**config.mk**
```make
export PLATFORM = asap7
export DESIGN_NAME = mac16_accum
export DESIGN_NICKNAME = d
export VERILOG_FILES = /design/src/rtl/mac16_accum_pkg.sv /design/src/rtl/mac16_accum_wallace16.sv /design/src/rtl/mac16_accum.sv
export SDC_FILE = /design/constraint.sdc
export NUM_CORES = 1
export LEC_CHECK = 0
export BUFFER_PORTS_ARGS = -buffer_cell BUFx2_ASAP7_75t_R
export CORE_ASPECT_RATIO = 1.25
export CORE_MARGIN = 1
export CORE_UTILIZATION = 45
export CORNER = TC
export CTS_CLUSTER_SIZE = 16
export DETAILED_ROUTE_END_ITERATION = 12
export REMOVE_ABC_BUFFERS = 1
export SYNTH_ARGS = -nofsm -noshare
export SYNTH_HDL_FRONTEND = slang
export SYNTH_HIERARCHICAL = 1
export SYNTH_MINIMUM_KEEP_SIZE = 0
export SYNTH_SLANG_ARGS = --single-unit
```
**constraint.sdc**
```tcl
# times in ps, capacitances in fF
create_clock -name clk -period 970 [get_ports clk]
set_input_delay 48.5 -clock clk [delete_from_list [all_inputs] [get_ports clk]]
set_output_delay 48.5 -clock clk [all_outputs]
set_load 1 [all_outputs]
```
**src/rtl/mac16_accum_pkg.sv**
```systemverilog
// -----------------------------------------------------------------------------
// mac16_accum_pkg
//   Shared definitions for the mac16_accum multiply-accumulate block:
//   FSM state encoding, default parameter values and the product width.
//   No ports (package).
// -----------------------------------------------------------------------------
package mac16_accum_pkg;

    // FSM state encoding (IDLE=0, RUN=1, DONE=2)
    typedef enum logic [1:0] {
        S_IDLE = 2'd0,
        S_RUN  = 2'd1,
        S_DONE = 2'd2
    } state_e;

    // Default accumulator width (must be >= PROD_W) and run-length width
    localparam int ACC_W_DEF = 40;
    localparam int LEN_W_DEF = 8;

    // Operand and product widths of the wallace16 multiplier
    localparam int OPND_W = 16;
    localparam int PROD_W = 32;

endpackage : mac16_accum_pkg

```
**src/rtl/mac16_accum_wallace16.sv**
```systemverilog
// -----------------------------------------------------------------------------
// wallace16
//   Combinational 16x16 unsigned multiplier built as a Wallace tree: sixteen
//   partial-product rows are reduced with 3:2 carry-save compressors until two
//   rows remain, which are then summed by a single carry-propagate adder.
// Ports
//   A    in   16  unsigned multiplicand
//   B    in   16  unsigned multiplier
//   out  out  32  unsigned product A*B
// -----------------------------------------------------------------------------
module wallace16 (
    input  logic [15:0] A,
    input  logic [15:0] B,
    output logic [31:0] out
);

    // 16 rows reduce 16 -> 11 -> 8 -> 6 -> 4 -> 3 -> 2 in six CSA layers
    localparam int NUM_ROWS   = 16;
    localparam int NUM_LAYERS = 6;

    function automatic logic [31:0] wallace_mul(input logic [15:0] x, input logic [15:0] y);
        logic [31:0] rows [NUM_ROWS];
        logic [31:0] nxt  [NUM_ROWS];
        int          n;
        int          m;
        int          rem;
        for (int i = 0; i < NUM_ROWS; i++) begin
            rows[i] = {16'b0, x & {16{y[i]}}} << i;
        end
        n = NUM_ROWS;
        for (int s = 0; s < NUM_LAYERS; s++) begin
            m = 0;
            for (int i = 0; i < NUM_ROWS; i++) begin
                nxt[i] = '0;
            end
            // Each complete group of three rows becomes a sum row and a
            // shifted carry row. Carries out of bit 31 are dropped; the
            // true product always fits in 32 bits.
            for (int g = 0; g < NUM_ROWS / 3; g++) begin
                if (3 * g + 2 < n) begin
                    nxt[m]     = rows[3*g] ^ rows[3*g+1] ^ rows[3*g+2];
                    nxt[m + 1] = ((rows[3*g]   & rows[3*g+1]) |
                                  (rows[3*g]   & rows[3*g+2]) |
                                  (rows[3*g+1] & rows[3*g+2])) << 1;
                    m = m + 2;
                end
            end
            // Leftover rows (0..2) pass straight through to the next layer
            rem = 3 * (n / 3);
            for (int k = 0; k < 2; k++) begin
                if (rem + k < n) begin
                    nxt[m] = rows[rem + k];
                    m = m + 1;
                end
            end
            rows = nxt;
            n    = m;
        end
        return rows[0] + rows[1];
    endfunction

    always_comb begin
        out = wallace_mul(A, B);
    end

endmodule : wallace16

```
**src/rtl/mac16_accum.sv**
```systemverilog
// -----------------------------------------------------------------------------
// mac16_accum
//   Sequential multiply-accumulate stage. A run of `len` operand pairs arrives
//   on a valid/ready stream; each pair is multiplied by wallace16 and the
//   32-bit products are summed into an ACC_W-bit accumulator. One result per
//   run is presented on a valid/ready output together with a sticky carry-out
//   flag. Three-edge pipeline: accept -> multiply -> accumulate; never stalls.
// Ports
//   clk        in   1      clock, rising edge
//   rst_n      in   1      asynchronous active-low reset
//   start      in   1      begin a run (sampled only in IDLE)
//   len        in   LEN_W  products in the run, captured with start
//   in_valid   in   1      operand pair valid
//   in_ready   out  1      operand pair accepted when in_valid is also high
//   a, b       in   16     unsigned operands
//   out_valid  out  1      result valid, held until out_ready
//   out_ready  in   1      consumer accepts result
//   acc_out    out  ACC_W  accumulated sum, modulo 2**ACC_W
//   overflow   out  1      some add in this run carried out of ACC_W
//   busy       out  1      block not in IDLE
// -----------------------------------------------------------------------------
module mac16_accum
    import mac16_accum_pkg::*;
#(
    parameter int ACC_W = ACC_W_DEF,
    parameter int LEN_W = LEN_W_DEF
) (
    input  logic              clk,
    input  logic              rst_n,
    input  logic              start,
    input  logic [LEN_W-1:0]  len,
    input  logic              in_valid,
    output logic              in_ready,
    input  logic [OPND_W-1:0] a,
    input  logic [OPND_W-1:0] b,
    output logic              out_valid,
    input  logic              out_ready,
    output logic [ACC_W-1:0]  acc_out,
    output logic              overflow,
    output logic              busy
);

    state_e              state_q;
    logic [LEN_W-1:0]    len_q;
    logic [LEN_W-1:0]    issued_q;
    logic [LEN_W-1:0]    done_q;
    logic [OPND_W-1:0]   a_q;
    logic [OPND_W-1:0]   b_q;
    logic [PROD_W-1:0]   p_d;
    logic [PROD_W-1:0]   p_q;
    logic [2:1]          vld_pipe_q;   // [1]: operands registered, [2]: product registered
    logic [ACC_W-1:0]    acc_q;
    logic                ovf_q;
    logic                out_valid_q;
    logic                busy_q;

    logic                accept;
    logic [ACC_W:0]      acc_sum_d;    // MSB is the carry out of the accumulator
    logic                last_add;

    assign in_ready  = (state_q == S_RUN) && (issued_q < len_q);
    assign accept    = in_valid && in_ready;
    assign acc_sum_d = {1'b0, acc_q} + (ACC_W+1)'(p_q);
    assign last_add  = vld_pipe_q[2] && (done_q == len_q - LEN_W'(1));

    // Multiplier sits between the operand and product registers
    wallace16 u_mul (
        .A   (a_q),
        .B   (b_q),
        .out (p_d)
    );

    // Operand / product pipeline
    always_ff @(posedge clk or negedge rst_n) begin
        if (!rst_n) begin
            a_q        <= '0;
            b_q        <= '0;
            p_q        <= '0;
            vld_pipe_q <= '0;
        end else begin
            if (accept) begin
                a_q <= a;
                b_q <= b;
            end
            if (vld_pipe_q[1]) begin
                p_q <= p_d;
            end
            vld_pipe_q <= {vld_pipe_q[1], accept};
        end
    end

    // Control FSM, counters and accumulator
    always_ff @(posedge clk or negedge rst_n) begin
        if (!rst_n) begin
            state_q     <= S_IDLE;
            len_q       <= '0;
            issued_q    <= '0;
            done_q      <= '0;
            acc_q       <= '0;
            ovf_q       <= 1'b0;
            out_valid_q <= 1'b0;
            busy_q      <= 1'b0;
        end else begin
            case (state_q)
                S_IDLE: begin
                    if (start) begin
                        len_q    <= len;
                        issued_q <= '0;
                        done_q   <= '0;
                        acc_q    <= '0;
                        ovf_q    <= 1'b0;
                        busy_q   <= 1'b1;
                        // An empty run goes straight to a zero result
                        if (len == '0) begin
                            state_q     <= S_DONE;
                            out_valid_q <= 1'b1;
                        end else begin
                            state_q <= S_RUN;
                        end
                    end
                end
                S_RUN: begin
                    if (accept) begin
                        issued_q <= issued_q + LEN_W'(1);
                    end
                    if (vld_pipe_q[2]) begin
                        acc_q  <= acc_sum_d[ACC_W-1:0];
                        ovf_q  <= ovf_q | acc_sum_d[ACC_W];
                        done_q <= done_q + LEN_W'(1);
                        if (last_add) begin
                            state_q     <= S_DONE;
                            out_valid_q <= 1'b1;
                        end
                    end
                end
                S_DONE: begin
                    if (out_ready) begin
                        state_q     <= S_IDLE;
                        out_valid_q <= 1'b0;
                        busy_q      <= 1'b0;
                    end
                end
                default: begin
                    state_q     <= S_IDLE;
                    out_valid_q <= 1'b0;
                    busy_q      <= 1'b0;
                end
            endcase
        end
    end

    assign acc_out   = acc_q;
    assign overflow  = ovf_q;
    assign out_valid = out_valid_q;
    assign busy      = busy_q;

endmodule : mac16_accum

```
==> results of run 1 <==
stage by stage:
| step | cells | area (sq um) | setup slack [ps] | util | hold slack, ps |
|---|---|---|---|---|---|
| floorplan | 2037 | 246.7 | 55.83 | - | 27.34 |
| global placement | 2353 | 262.0 | 51.36 | 0.4750 | 68.07 |
| detailed placement | 2353 | 262.0 | 43.52 | 0.4750 | 68.83 |
| CTS | 2454 | 275.0 | 31.21 | 0.4986 | 0.1110 |
| global route | 2460 | 275.5 | 6.500 | 0.4995 | 3.554 |
| finish | 2460 | 275.5 | 45.86 | 0.4995 | 9.272 |
cells by family after synthesis:
kind of cell    share of synthesized area
simple gates                       0.2367
buf+inv                           0.09416
compound gates                     0.1535
fa+ha+maj                          0.1883
xor+xnor                           0.1230
flops                              0.2043
other cells                     0.0001746
worst paths after layout:
kind | start | endpoint | cells after the start
worst max-delay path | b_q[6] | p_q[28] | 20
worst min-delay path | in_valid | issued_q[0] | 3
worst max register to register | b_q[6] | p_q[28] | 20
worst min register to register | overflow | overflow | 2
max in group asynchronous | rst_n | p_q[25] | 4
min in group asynchronous | rst_n | b_q[6] | 3
worst max-delay path, cell delays in order, from the launching register on:
cell and delay, ps:
DFFASRHQNx1 63, INVx1 64, AND2x2 42, FAx1 67, FAx1 75, INVx1 20
FAx1 74, FAx1 39, INVx1 22, FAx1 48, INVx1 22, FAx1 96
OR2x2 44, MAJx2 33, MAJx2 32, OA21x2 21, OA33x2 50, OA21x2 32
OA211x2 33, NAND2x1 14, OAI21x1 15
cell usage after synthesis, types with 9 or more instances:
master,instances,area share
AO221x1,9,0.0052
OR2x2,59,0.021
AO21x1,105,0.037
MAJx2,66,0.035
XNOR2x2,99,0.063
OR3x1,34,0.012
XNOR2x1,12,0.0084
AND2x2,234,0.082
BUFx3,19,0.0066
AND4x1,17,0.0069
AO32x1,9,0.0042
BUFx2,88,0.026
NAND2x1,180,0.063
AND3x1,44,0.015
DFFASRHQNx1,135,0.20
FAx1,188,0.15
OA211x2,20,0.0093
AOI21x1,16,0.0074
INVx1,318,0.056
OAI21x1,77,0.036
NOR2x1,61,0.021
OA21x2,67,0.027
XOR2x2,80,0.051
OR4x1,13,0.0053
area by class of cell:
type / instances / area share
multi-input combinational: 1449 / 0.6379
sequential: 135 / 0.1858
timing repair buffer: 197 / 0.05467
inverter: 318 / 0.05070
tie: 135 / 0.02143
clock buffer: 20 / 0.02127
tap: 194 / 0.02053
clock inverter: 12 / 0.007779
routing by layer:
| layer | share of wire | global-route usage | vias up |
|---|---|---|---|
| M1 | - | - | 6262 |
| M2 | 0.38 | 0.2058 | 9593 |
| M3 | 0.54 | 0.1997 | 581 |
| M4 | 0.060 | 0.02321 | 66 |
| M5 | 0.014 | 0.01380 | 0 |
| M6 | 0 | 0 | 0 |
| M7 | 0 | 0 | - |
registers in the layout, indices dropped and copies added (netlist names):
register and cells:
len_q 8, busy 1, overflow 1, issued_q 8, vld_pipe_q 2, a_q 16, state_q 2, acc_out 40
out_valid 1, done_q 8, p_q 32, b_q 16
repair_timing:
action	4_1_cts	5_1_grt
setup endpoints to repair	0	1
hold buffers	69	6
resized for setup	0	3
hold endpoints to repair	68	6
==> results.sh, run 1 <==
export IMPL_postSynthAreaPerCell_sq_um=0.1239
export IMPL_path_class="reg2reg"
export IMPL_layout_nets=2486
export IMPL_port_buffers=88
export IMPL_clockRootBuffer="BUFx8"
export IMPL_cts_buffers=17
export IMPL_hold_viol_final=0
export IMPL_setup_tns_ps=0
export IMPL_grt_total_usage=0.09147
export IMPL_cts_setup_buffers=0
export IMPL_ys_types=50
export IMPL_via_per_inst=6.708
export IMPL_slew_headroom=0.3104
export IMPL_maxSlewViolCount=0
export IMPL_clockBufferDepth=2
export IMPL_min_period_over_period=0.9527
export IMPL_grt_max_degree=90
export IMPL_initial_core_util=0.4542
export IMPL_drc_errors=0
export IMPL_yosysSeqAreaShare=0.2043
export IMPL_clk_pin_slew_ps=13
export IMPL_yosysWarnings=33
export IMPL_areaGrowthSynthToFinish_pct=9.963
export IMPL_status="complete, no violations"
export IMPL_start_kind="flop"
export IMPL_finalSetupViolCount=0
export IMPL_mostFrequentLayoutCell="INVx1"
export IMPL_die_y_microns=28.38
export IMPL_fp_coreArea_sq_um=551.6
export IMPL_place_congestion=0.5736
export IMPL_crit_required_ps=1042
export IMPL_nFillCells=3014
export IMPL_synth_seq_cells=135
export IMPL_synth_ff_type="DFFASRHQNx1"
export IMPL_wl_m3_microns=2558
export IMPL_htreeDepth=4
export IMPL_skew_ps=10.09
export IMPL_cp_arrival_ps=997
export IMPL_wl_m4_microns=285
export IMPL_netlist_area_sq_um=250.5
export IMPL_grt_ovfl_total=0
export IMPL_maxCapViolCount=0
export IMPL_multiInputGateArea_sq_um=175.7
export IMPL_fp_dieArea_sq_um=655.7
export IMPL_cp_end_kind="flop"
export IMPL_reg2reg_slack_ps=46
export IMPL_fmax_ghz=1.082
export IMPL_routedWlPerCell_microns=1.920
export IMPL_ant_nets=0
export IMPL_final_cell_mix="INVx1, AND2x2, FAx1"
export IMPL_io_pins=89
export IMPL_regArea_sq_um=51.18
export IMPL_clk_latency_ps=86
export IMPL_vias=16500
export IMPL_cts_sinks=135
export IMPL_drive_above_1_share=0.3923
export IMPL_dp_hpwl_microns=3867
export IMPL_die_w_microns=23.10
export IMPL_first_pass_iters=4
export IMPL_std_cell_rows=97
export IMPL_tightest_slew_ps=220.7
export IMPL_grt_pass1_wl_microns=7852
export IMPL_rsz0062_at_grt="no"
export IMPL_synthCells=2022
export IMPL_n_antenna_cell=0
export IMPL_cts_tree="done"
export IMPL_synthArstFlopShare=1.000
export IMPL_first_iter_violations=392
export IMPL_crit_fanout=17
export IMPL_grt_pass1_vias=16220
export IMPL_finalCriticalPeriod_ps=924.1
export IMPL_finalWirelength_microns=4723
export IMPL_min_path_type="in2reg"
export IMPL_drt_m2_wl_microns=1811
Power of run 1 is not shown: default switching activity piles up to over one toggle a cycle in this logic, so the estimate is an artifact.
==> run 2, diff against run 1 <==
- CAP_MARGIN: not set -> 0
- PLACE_DENSITY: not set -> 0.66
- SLEW_MARGIN: not set -> 5
- clock period: 970 -> 830 ps (I/O delays scaled with it)
==> results.sh, run 2 (synthesized netlist as in run 1, its figures left out) <==
export IMPL_cts_tree="done"
export IMPL_areaGrowthSynthToFinish_pct=16.37
export IMPL_io_pins=89
export IMPL_skew_ps=7.941
export IMPL_routedWlPerCell_microns=1.883
export IMPL_cts_sinks=135
export IMPL_stdcell_area_sq_um=291.6
export IMPL_maxSlewViolCount=0
export IMPL_slew_headroom=0.2277
export IMPL_maxCapViolCount=0
export IMPL_reg2reg_depth=21
export IMPL_fp_coreArea_sq_um=551.6
export IMPL_port_buffers=88
export IMPL_std_cell_rows=97
export IMPL_layout_nets=2650
export IMPL_grt_ovfl_total=0
export IMPL_timing_hold_ws_ps=2.702
export IMPL_mostFrequentLayoutCell="INVx1"
export IMPL_grt_max_degree=76
export IMPL_status="finished with violations"
export IMPL_clk_pin_slew_ps=14
export IMPL_htreeDepth=4
export IMPL_grt_pass1_wl_microns=8099
export IMPL_crit_fanout=7
export IMPL_dp_hpwl_microns=3975
export IMPL_fp_dieArea_sq_um=655.7
export IMPL_cp_end_kind="flop"
export IMPL_grt_pass1_vias=17120
export IMPL_initial_core_util=0.4542
export IMPL_final_cell_mix="INVx1, AND2x2, FAx1"
export IMPL_n_antenna_cell=0
export IMPL_clockBufferDepth=2
export IMPL_grt_total_usage=0.09398
export IMPL_min_path_type="in2async"
export IMPL_first_iter_violations=388
export IMPL_drive_above_1_share=0.4417
export IMPL_place_ws_ps=-45.22
export IMPL_fmax_ghz=1.194
export IMPL_cts_buffers=17
export IMPL_via_per_inst=6.636
export IMPL_finalSetupViolCount=2
export IMPL_place_area_sq_um=270.7
export IMPL_path_class="reg2reg"
export IMPL_place_congestion=0.5936
export IMPL_ant_nets=0
export IMPL_start_kind="flop"
export IMPL_drc_errors=0
export IMPL_hold_viol_final=0
export IMPL_layout_setup_ws_ps=-7.235
export IMPL_clk_latency_ps=84
export IMPL_vias=17410
export IMPL_violations="setup timing"
export IMPL_die_w_microns=23.10
export IMPL_fin_util=0.5286
export IMPL_die_y_microns=28.38
export IMPL_rsz0062_at_grt="yes"
export IMPL_clockRootBuffer="BUFx8"
export IMPL_finalWirelength_microns=4938
export IMPL_finalCriticalPeriod_ps=837.2
export IMPL_largest_reg_flops=40
export IMPL_first_pass_iters=4
export IMPL_cp_arrival_ps=906
export IMPL_crit_required_ps=899
export IMPL_min_period_over_period=1.009
export IMPL_tightest_slew_ps=247.1
run 2: layer usage:
layer	part of all wire	wire, microns	track usage
M2	0.35	1730	0.1968
M3	0.57	2804	0.2169
M4	0.061	301	0.01948
M5	0.021	102	0.01920
M6	0	0	0
M7	0	0	0
run 2: layout make-up:
cell class,instances,area [sq um]
fill,2903,260.0
sequential,135,51.18
timing repair buffer,361,31.17
multi-input combinational,1449,176.3
clock buffer,19,5.555
clock inverter,12,1.589
tap,194,5.657
tie,135,5.905
inverter,318,14.23
run 2: what timing repair did:
action	4_1_cts	5_1_grt
hold endpoints to repair	64	0
pin swaps	66	35
setup buffers	36	41
hold buffers	73	0
gates resized for setup	18	30
setup endpoints to repair	16	16
cloned	0	1
run 2: critical path, stage by stage (launching register included):
cell,delay [ps]
DFFASRHQNx1,60
INVx1,16
BUFx6f,21
BUFx3,23
AND2x2,25
FAx1,64
FAx1,73
INVx1,21
FAx1,42
INVx1,19
FAx1,75
FAx1,68
BUFx3,28
XNOR2x2,33
OR2x4,33
AO32x1,30
OA211x2,41
OA33x2,49
OA21x2,32
OA211x2,33
NAND2x1,14
OAI21x1,17
run 2: metrics by stage:
| step | TNS, ps | std cells |
|---|---|---|
| after floorplan | -1002 | 2037 |
| after global placement | -207.4 | 2441 |
| after detailed placement | -438.9 | 2441 |
| after CTS | -13.87 | 2581 |
| after global routing | -414.9 | 2623 |
| final | -13.89 | 2623 |
run 2: worst paths after layout:
kind / slack, ps / startpoint / end
worst max-delay path: -7 / b_q[6] / p_q[28]
worst min-delay path: 3 / rst_n / a_q[6]
worst max register to register: -7 / b_q[6] / p_q[28]
worst min register to register: 69 / issued_q[0] / issued_q[0]
max in group asynchronous: 676 / rst_n / len_q[2]
min in group clk: 4 / b[1] / b_q[1]
Power of run 2 is left out for the same reason.
==> run 3, diff against run 2 <==
- BUFFER_PORTS_ARGS: -buffer_cell BUFx2_ASAP7_75t_R -> -buffer_cell BUFx4_ASAP7_75t_R
==> results.sh, run 3 (synthesized netlist as in run 1, its figures left out) <==
export IMPL_crit_required_ps=898
export IMPL_port_buffers=88
export IMPL_place_ws_ps=-40.40
export IMPL_path_common_cell="FAx1"
export IMPL_grt_total_usage=0.09316
export IMPL_clk_latency_ps=87
export IMPL_crit_fanout=9
export IMPL_fp_coreArea_sq_um=551.6
export IMPL_n_antenna_cell=0
export IMPL_die_y_microns=28.38
export IMPL_drive_above_1_share=0.4394
export IMPL_maxCapViolCount=0
export IMPL_slowest_stage="FAx1"
export IMPL_mostFrequentLayoutCell="INVx1"
export IMPL_worstPathCellList="INVx2 -> BUFx3 -> AND2x2 -> FAx1 -> INVx1 -> FAx1 -> INVx1 -> FAx1 -> INVx1 -> FAx1 -> FAx1 -> BUFx3 -> XOR2x2 -> AND2x4 -> OAI21x1 -> OR4x1 -> AO32x1 -> OA211x2 -> OA33x2 -> OA21x2 -> OA211x2 -> NAND2x1 -> OAI21x1"
export IMPL_cp_arrival_ps=921
export IMPL_fp_dieArea_sq_um=655.7
export IMPL_start_kind="flop"
export IMPL_status="finished with violations"
export IMPL_layout_nets=2630
export IMPL_finalWirelength_microns=4817
export IMPL_slew_headroom=0.1117
export IMPL_fmax_ghz=1.173
export IMPL_path_class="reg2reg"
export IMPL_vias=17180
export IMPL_clockRootBuffer="BUFx8"
export IMPL_finalSetupViolCount=6
export IMPL_hold_viol_final=4
export IMPL_violations="hold timing, setup timing"
export IMPL_tightest_slew_ps=284.3
export IMPL_cts_sinks=135
export IMPL_cp_end_kind="flop"
export IMPL_grt_pass1_vias=16950
export IMPL_initial_core_util=0.4542
export IMPL_first_iter_violations=384
export IMPL_ant_nets=0
export IMPL_cts_tree="done"
export IMPL_cpPeakStageDelay_ps=66
export IMPL_timing_hold_ws_ps=-4.262
export IMPL_clk_pin_slew_ps=13
export IMPL_min_period_over_period=1.027
export IMPL_drc_errors=0
export IMPL_cts_buffers=17
export IMPL_setup_tns_ps=-75.12
export IMPL_min_path_type="in2async"
export IMPL_grt_pass1_wl_microns=8030
export IMPL_maxSlewViolCount=0
export IMPL_place_congestion=0.5919
export IMPL_skew_ps=11.80
export IMPL_stdcell_count=2604
export IMPL_htreeDepth=4
export IMPL_first_pass_iters=4
export IMPL_std_cell_rows=97
export IMPL_die_w_microns=23.10
export IMPL_grt_max_degree=101
export IMPL_via_per_inst=6.596
export IMPL_finalCriticalPeriod_ps=852.2
export IMPL_largest_reg_flops=40
export IMPL_layout_setup_ws_ps=-22.24
export IMPL_grt_ovfl_total=0
export IMPL_routedWlPerCell_microns=1.850
export IMPL_dpl_cell_count=2453
export IMPL_dp_hpwl_microns=3945
export IMPL_clockBufferDepth=2
export IMPL_fin_util=0.5325
export IMPL_final_cell_mix="INVx1, AND2x2, FAx1"
export IMPL_io_pins=89
export IMPL_rsz0062_at_grt="yes"
export IMPL_areaGrowthSynthToFinish_pct=17.23
## run 3: changes by cell type in the layout (fill, tap and decap cells not counted), moves of 4 or more
cell | before | now
BUFx6f | 33 | 29
AND2x4 | 7 | 12
BUFx4 | 1 | 88
AND2x2 | 228 | 223
BUFx3 | 166 | 152
BUFx2 | 162 | 70
## run 3: critical path, delay by kind of cell (launching register included)
kind | cells | cell delay (ps)
xor gates and xnor gates | 1 | 35
adders and majority gates | 5 | 273
DFF | 1 | 64
buffers and inverters | 6 | 137
AOI/OAI and AO/OA | 7 | 222
and+or+nand+nor | 4 | 101
## run 3: cell type report
class / instances / area (sq um)
repair buffers: 341 / 31.97
fillers: 2924 / 257.8
multi-input cells: 1449 / 176.9
tie cells: 135 / 5.905
clock buffers: 20 / 5.759
inverters: 318 / 14.23
clock inverters: 12 / 2.143
flip-flops and latches: 135 / 51.18
well taps: 194 / 5.657
## run 3: through the flow
| stage | instance area (sq um) | hold slack, ps |
|---|---|---|
| after floorplan | 246.7 | 20.34 |
| after global placement | 274.1 | 61.43 |
| after detailed placement | 274.1 | 62.09 |
| after CTS | 290.6 | 0.2672 |
| after global routing | 293.7 | 0.3168 |
| final | 293.7 | -4.262 |
## run 3: final timing paths
| check | cells past startpoint | slack [ps] | endpoint | start |
|---|---|---|---|---|
| min | 3 | -4 | acc_out[3] | rst_n |
| max | 23 | -22 | p_q[28] | b_q[8] |
| max reg2reg | 23 | -22 | p_q[28] | b_q[8] |
| min in group clk | 3 | 6 | b_q[8] | b[8] |
| max in group asynchronous | 3 | 728 | acc_out[8] | rst_n |
| min reg2reg | 1 | 68 | issued_q[0] | issued_q[0] |
## run 3: what timing repair did
action                                  in CTS  in global routing
hold endpoints to repair                    75                  5
gates resized for setup                     32                 27
setup buffers                               31                 20
hold buffers                                64                  5
endpoints found under the setup margin      15                 17
pin swaps                                   63                 66
gates cloned                                 0                  0
## run 3: routing by layer
layer | track usage | share of wire | vias to the layer above | wire length, microns
M2 | 0.1955 | 0.36 | 9911 | 1716
M4 | 0.01930 | 0.055 | 74 | 263
M1 | - | - | 6547 | -
M6 | 0 | 0 | 0 | 0
M5 | 0.01748 | 0.017 | 0 | 83
M7 | 0 | 0 | - | 0
M3 | 0.2157 | 0.57 | 645 | 2753
Power of run 3 is left out for the same reason.
